[src/rtl/counter_4b.sv]
// 4-bit synchronous up-counter with parallel load and synchronous clear.
// Priority per edge: reset clears, else load takes 'in', else count+1 (mod 16).
module counter_4b #(
  parameter int WIDTH = 4
) (
  input  logic             clk,
  input  logic             reset,
  input  logic [WIDTH-1:0] in,
  input  logic             load,
  output logic [WIDTH-1:0] out
);

  logic [WIDTH-1:0] count_reg;
  logic [WIDTH-1:0] count_next;
  logic [WIDTH-1:0] inc_sum;
  logic [WIDTH-1:0] carry;

  // Half-adder ripple chain adding a constant 1; the final carry is dropped so
  // 1111 wraps to 0000 with no flag.
  assign carry[0] = 1'b1;

  generate
    for (genvar gi = 0; gi < WIDTH; gi++) begin : g_inc
      assign inc_sum[gi] = count_reg[gi] ^ carry[gi];
      if (gi < WIDTH - 1) begin : g_carry
        assign carry[gi+1] = count_reg[gi] & carry[gi];
      end
    end
  endgenerate

  always_comb begin
    count_next = inc_sum;
    if (load) begin
      count_next = in;
    end
  end

  always_ff @(posedge clk) begin
    if (reset) begin
      count_reg <= '0;
    end else begin
      count_reg <= count_next;
    end
  end

  assign out = count_reg;

endmodule

[config.mk]
export PLATFORM = ihp-sg13g2
export DESIGN_NAME = counter_4b
export DESIGN_NICKNAME = d
export VERILOG_FILES = /design/src/rtl/counter_4b.sv
export SDC_FILE = /design/constraint.sdc
export NUM_CORES = 1
export LEC_CHECK = 0
export ABC_CLOCK_PERIOD_IN_PS = 800
export BUFFER_PORTS_ARGS = -buffer_cell sg13g2_buf_1
export CORE_AREA = 18 18 81 84
export DETAILED_ROUTE_END_ITERATION = 6
export DIE_AREA = 0 0 99 102
export PLACE_DENSITY = 0.3
export SLEW_MARGIN = 25
export SYNTH_ARGS = -nofsm -noshare
export SYNTH_HDL_FRONTEND = slang
export SYNTH_SLANG_ARGS = --single-unit
export TNS_END_PERCENT = 50
[constraint.sdc]
create_clock -name clk -period 0.8 [get_ports clk]
set_input_delay 0.04 -clock clk [delete_from_list [all_inputs] [get_ports clk]]
set_output_delay 0.04 -clock clk [all_outputs]
set_load 0.05 [all_outputs]
[ihp-sg13g2_excerpts/config.mk]
# Excerpt of ihp-sg13g2/config.mk
# The design's config.mk overrides what is set with ?=.
export DONT_USE_CELLS += \
sg13g2_lgcp_1 \
sg13g2_sighold \
sg13g2_slgcp_1 \
sg13g2_dfrbp_2
export MIN_ROUTING_LAYER    ?= Metal2
export MAX_ROUTING_LAYER    ?= Metal5
[ihp-sg13g2_excerpts/tech.lef]
# Excerpt of ihp-sg13g2/lef/sg13g2_tech.lef
LAYER Metal2
  TYPE ROUTING ;
  DIRECTION VERTICAL ;
  PITCH 0.48 ;
  WIDTH 0.20 ;
END Metal2
LAYER Metal3
  TYPE ROUTING ;
  DIRECTION HORIZONTAL ;
  PITCH 0.42 ;
  WIDTH 0.20 ;
END Metal3
LAYER Metal4
  TYPE ROUTING ;
  DIRECTION VERTICAL ;
  PITCH 0.48 ;
  WIDTH 0.20 ;
END Metal4
LAYER Metal5
  TYPE ROUTING ;
  DIRECTION HORIZONTAL ;
  PITCH 0.42 ;
  WIDTH 0.20 ;
END Metal5
# Excerpt of ihp-sg13g2/lef/sg13g2_stdcell.lef
SITE CoreSite
  CLASS CORE ;
  SIZE 0.48 BY 3.78 ;
END CoreSite
[ihp-sg13g2_excerpts/setRC.tcl]
# Excerpt of ihp-sg13g2/setRC.tcl
# Resistance in kohm and capacitance in pF, per um of wire. Final timing uses extracted values instead.
set_layer_rc -layer Metal2 -resistance 2.53519E-03 -capacitance 1.69121E-04
set_layer_rc -layer Metal3 -resistance 1.54329E-03 -capacitance 1.82832E-04
set_layer_rc -layer Metal4 -resistance 6.31424E-04 -capacitance 1.66454E-04
set_layer_rc -layer Metal5 -resistance 6.84051E-04 -capacitance 8.57431E-05
set_wire_rc -signal -resistance 2.07259E-03 -capacitance 1.73072E-04
set_wire_rc -clock -resistance 2.48603E-03 -capacitance 1.44812E-04
[ihp-sg13g2_excerpts/cells.lib]
/* Parts of the Liberty data used for synthesis and timing (excerpt, values as in the source). It
   holds, for a selection of cell families, the type with the most instances after synthesis. It
   also covers part of the worst setup path after layout. Some of that path's arcs have their delay
   table, in full. Of an arc's conditions, only those that set its delay on the path are kept. Other
   cells, attributes and tables are omitted. */
/* ihp-sg13g2/lib/sg13g2_stdcell_typ_1p20V_25C.lib */
library (sg13g2_stdcell_typ_1p20V_25C) {
  delay_model : table_lookup;
  capacitive_load_unit (1,pf);
  leakage_power_unit : "1pW";
  time_unit : "1ns";
  voltage_unit : "1V";
  nom_temperature : 25;
  nom_voltage : 1.2;
  operating_conditions (sg13g2_stdcell_typ_1p20V_25C) {
    process : 1;
    temperature : 25;
    voltage : 1.2;
  }
  lu_table_template (TIMING_DELAY_7x7ds1) {
    variable_1 : input_net_transition;
    variable_2 : total_output_net_capacitance;
  }
  cell (sg13g2_a21oi_1) {
    area : 9.072;
    cell_leakage_power : 114.477;
    pin (Y) {
      direction : "output";
      function : "!((A1*A2)+B1)";
    }
    pin (A1) {
      direction : "input";
      capacitance : 0.00301392;
    }
    pin (A2) {
      direction : "input";
      capacitance : 0.00304949;
    }
    pin (B1) {
      direction : "input";
      capacitance : 0.00287829;
    }
  }
  cell (sg13g2_dfrbpq_1) {
    area : 48.9888;
    cell_leakage_power : 510.516;
    pin (Q) {
      direction : "output";
      function : "IQ";
      timing () {
        related_pin : "CLK";
        timing_sense : non_unate;
        timing_type : rising_edge;
        cell_rise (TIMING_DELAY_7x7ds1) {
          index_1 ("0.0186, 0.0966, 0.174, 0.3294, 0.6408, 1.263, 2.5074");
          index_2 ("0.001, 0.0234, 0.039, 0.0648, 0.108, 0.18, 0.3");
          values ( \
            "0.156312, 0.221556, 0.264872, 0.336742, 0.456284, 0.655461, 0.98727", \
            "0.193883, 0.259702, 0.303134, 0.374646, 0.494267, 0.693571, 1.02603", \
            "0.219552, 0.28525, 0.328671, 0.400172, 0.519756, 0.718981, 1.05283", \
            "0.258003, 0.323679, 0.367198, 0.438686, 0.558207, 0.75734, 1.0894", \
            "0.313349, 0.378983, 0.422406, 0.494019, 0.613563, 0.812697, 1.14462", \
            "0.389671, 0.455303, 0.498808, 0.570266, 0.689911, 0.889149, 1.22102", \
            "0.492522, 0.55849, 0.601935, 0.673454, 0.793027, 0.992345, 1.32417" \
          );
        }
      }
    }
    pin (CLK) {
      direction : "input";
      capacitance : 0.00276968;
    }
    pin (D) {
      direction : "input";
      capacitance : 0.00141962;
    }
    pin (RESET_B) {
      direction : "input";
      capacitance : 0.00508666;
    }
    ff (IQ,IQN) {
      clear : "RESET_B'";
      clocked_on : "CLK";
      next_state : "D";
    }
  }
  cell (sg13g2_nand2_1) {
    area : 7.2576;
    cell_leakage_power : 81.2456;
    pin (Y) {
      direction : "output";
      function : "!(A*B)";
    }
    pin (A) {
      direction : "input";
      capacitance : 0.00288593;
    }
    pin (B) {
      direction : "input";
      capacitance : 0.00297812;
    }
  }
  cell (sg13g2_xor2_1) {
    area : 14.5152;
    cell_leakage_power : 184.817;
    pin (X) {
      direction : "output";
      function : "(A^B)";
      timing () {
        related_pin : "B";
        timing_sense : positive_unate;
        timing_type : combinational;
        when : "!A";
        cell_fall (TIMING_DELAY_7x7ds1) {
          index_1 ("0.0186, 0.0966, 0.174, 0.3294, 0.6408, 1.263, 2.5074");
          index_2 ("0.001, 0.0234, 0.039, 0.0648, 0.108, 0.18, 0.3");
          values ( \
            "0.0809645, 0.141876, 0.177067, 0.234528, 0.330408, 0.490294, 0.756544", \
            "0.112178, 0.174534, 0.210026, 0.267472, 0.363279, 0.522967, 0.78912", \
            "0.133433, 0.197358, 0.233275, 0.290774, 0.386687, 0.546587, 0.812502", \
            "0.163567, 0.230612, 0.266597, 0.324382, 0.420676, 0.5805, 0.846538", \
            "0.203263, 0.277128, 0.313833, 0.37142, 0.467291, 0.6271, 0.893498", \
            "0.253888, 0.337879, 0.376417, 0.43392, 0.530161, 0.689753, 0.955462", \
            "0.313236, 0.417072, 0.460775, 0.52154, 0.618794, 0.779204, 1.04564" \
          );
        }
      }
    }
    pin (A) {
      direction : "input";
      capacitance : 0.00574527;
    }
    pin (B) {
      direction : "input";
      capacitance : 0.00513561;
    }
  }
}
# The excerpt's cells in the synthesized netlist
synth_cell_usage:
  columns: ["cell", "n", "total_area_um2"]
  rows:
  - ["dfrbpq_1", 4, 196.0]
  - ["a21oi_1", 4, 36.3]
  - ["xor2_1", 3, 43.5]
  - ["nand2_1", 3, 21.8]
  - ["other types (5)", 8, 59.9]
  - ["all cells", 22, 357.4]

# Worst setup path after layout, arc by arc
# Extracted parasitics: loads include the wires, and delays are computed at the effective capacitance, not at the whole load.
layout_path_start:
  path_type: "reg2reg"
  launch_clock_arrival_ns: 0.1365
layout_arcs:
  columns: ["cell", "pins", "edge_in_out", "input_wire_delay_ns", "input_slew_ns", "fanout", "load_cap_pF", "cell_delay_ns"]
  rows:
  - ["dfrbpq_1", "CLK -> Q", "rise -> rise", 0.0000, 0.0308, 4, 0.0203, 0.2184]
  - ["nand3_1", "C -> Y", "rise -> fall", 0.0002, 0.0898, 1, 0.0057, 0.1100]
  - ["xor2_1", "B -> X", "fall -> fall", 0.0000, 0.0800, 1, 0.0038, 0.1132]
  - ["a21oi_1", "A2 -> Y", "fall -> rise", 0.0000, 0.0527, 1, 0.0031, 0.0797]
layout_path_end:
  arrival_time_ns: 0.6582
  required_time_ns: 0.8117
  slack_ns: 0.1535

==> flow_summary.yaml <==
status:
  outcome: "finished clean"
yosys:
  synth_seq_cells: 4
  yosysSeqAreaShare_pct: 54.8
  yosys_warnings: 1
  yosys.area.top_type: "dfrbpq_1"
  synthSimpleGateAreaFrac_pct: 12.7
  yosys.cell_types.count: 9
  synth_comb_area_leader: "compound AO/OA/AOI/OAI gates"
  synth_top_area_share_pct: 54.8
  synth.area.top_cells: "dfrbpq_1 55%, xor2_1 12%, a21oi_1 10%"
  syn_area_per_cell_sq_um: 16.2
  netlist_area_sq_um: 357
  synth_compound_area_share_pct: 15.2
  muxShareOfSynthArea_pct: 0
  synthXorXnorAreaFrac_pct: 12.2
  synthCells: 22
global_routing:
  grt_use_metal4_pct: 0
  overflow: 0
  gr-usage-metal2_pct: 3.15
  grt_max_degree: 6
  antenna_found_initial: 0
  grtUsagemetal3_pct: 2.75
  grt_pass1_wl_microns: 1370
  first_global_vias: 219
  grt.busiest_layer: "Metal2"
  grt_use_total_pct: 1.47
timing:
  tns_ns: 0
  rsz0062_at_grt: "false"
  worst_slack_ns: 0.154
  drv_fanout: 0
  setup_violations: 0
  slew_viol_final: 0
  fmax_ghz: 1.55
  finalClockSkew_ns: 0.00168
  tightest_slew_ns: 0.227
  period_minus_slack_ns: 0.646
  fin_crit_sh_pct: 80.8
  hold_violations: 0
  timing.slew.headroom_pct: 90.9
placed_design:
  placed_area_sq_um: 452
  dp_slack_ns: 0.162
  place_congestion: 0.478
  port_buffers: 10
final_layout:
  layout_commonest_cell: "buf_1"
  n_antenna_cell: 0
  nNetsFinal: 47
  fillers: 310
  final_area_sq_um: 479
  multiInputGateArea_sq_um: 143
  area.sequential_sq_um: 196
  final_cell_mix: "10 x buf_1, 4 x a21oi_1, 4 x dfrbpq_1, 4 x tiehi"
  largest_reg_flops: 4
  drive_above_1_share_pct: 7.89
  area_delta_synth_final_pct: 34.0
power:
  power_density_nw_per_um2: 1000
  vdd_drop_max_v: 0.00266
  p_total_uw: 481
  power.leakage_uw: 0.220
routing:
  routed-wl-metal4_microns: 0
  dr_wl_metal3_microns: 413
  drt-initial-drc-count: 13
  drt-total-wl_microns: 827
  drtAntennaViolNets: 0
  drc: 0
  route.detailed.wl_per_inst_microns: 21.8
  wl_metal2_microns: 414
  vias: 169
  drt-pass1-iter-count: 2
  viasPerCell: 4.45
worst_setup_path:
  crit_start: "out[1]$_SDFF_PP0_"
  max_stage_delay_ns: 0.22
  path_max_fanout: 4
  cp_cell_sequence: "nand3_1, xor2_1, a21oi_1"
  critPathKind: "register to register"
  regToRegSetupSlack_ns: 0.15
  crit_slowest_cell: "dfrbpq_1"
  r2r_start: "out[1]$_SDFF_PP0_"
  setup.worst_path.start_class: "register"
  critPathRequiredTime_ns: 0.81
  crit_arrival_ns: 0.66
  cp-end-kind: "register"
clock_network:
  cts_hold_buf: 0
  cts_setup_buffers: 0
  cts_tree: "built"
  root_buffer: "buf_2"
  htree_levels: 1
  cts.sinks: 4
  ctsResizeCount: 0
  clockBufferDepth: 2
  cts_buffers: 3
  insertion_delay_ns: 0.14
  clk_pin_slew_ns: 0.03
floorplan:
  core_sq_um: 4010
  start_util_pct: 8.91
  row_count: 17
  taps: 0
  ios: 11
  die_area_sq_um: 10100
  die_h_microns: 102
  die_w_microns: 99
run:
  max-cap-violations: 0
hold_path:
  hold_start: "reset"
  hold_class: "input pin to register"
-- cell families (layout without fill, tap and decap cells) --
group	after synthesis	after routing
other	1	4
flip-flops	4	4
AND/OR/NAND/NOR	6	6
buffers and inverters	2	15
AO/OA/AOI/OAI	6	6
XOR/XNOR	3	3
-- final timing paths --
kind,endpoint,cells past startpoint
worst max register to register,out[3]$_SDFF_PP0_,3
worst max-delay path,out[3]$_SDFF_PP0_,3
worst min-delay path,out[1]$_SDFF_PP0_,2
worst min register to register,out[3]$_SDFF_PP0_,2
-- layout make-up --
cell class                      count  area share [%]
Clock buffer                        3            5.68
Inverter                            2            2.27
Multi-Input combinational cell     15            29.9
Sequential cell                     4            40.9
Tie cell                            4            6.06
Timing Repair Buffer               10            15.2
-- Yosys cell counts, drive strengths merged --
| cell | number |
|---|---|
| inv | 2 |
| tiehi | 1 |
| o21ai | 2 |
| nor2 | 2 |
| nand3 | 1 |
| nand2 | 3 |
| xor2 | 3 |
| a21oi | 4 |
| dfrbpq | 4 |
-- critical path: cells and delay by family (launching register included) --
family,cells,cell delay (ns)
and+or+nand+nor,1,0.11
AOI/OAI and AO/OA,1,0.08
xor gates and xnor gates,1,0.11
DFF,1,0.22
-- routing by layer --
metal   share of wire (%)  vias up
Metal2                 50       66
Metal5                  0        -
Metal3                 50        0
Metal4                  0        0
Metal1                  -      103
-- per-stage QoR --
| step | util, % | hold slack, ns | instances |
|---|---|---|---|
| 3_5_place_dp | 11.3 | 0.205 | 35 |
| 5_1_grt | 11.9 | 0.0620 | 38 |
| 4_1_cts | 11.9 | 0.0577 | 38 |
| 2_1_floorplan | - | 0.0927 | 25 |
| 3_3_place_gp | 11.3 | 0.194 | 35 |
| 6_report | 11.9 | 0.0565 | 38 |
-- report_power, final --
group	internal (uW)	total (uW)	switching (uW)
clock network	73.1	124	50.5
logic	19.1	62.0	42.8
registers	287	296	8.88
No activity file was read; power rests on OpenSTA's default activity.
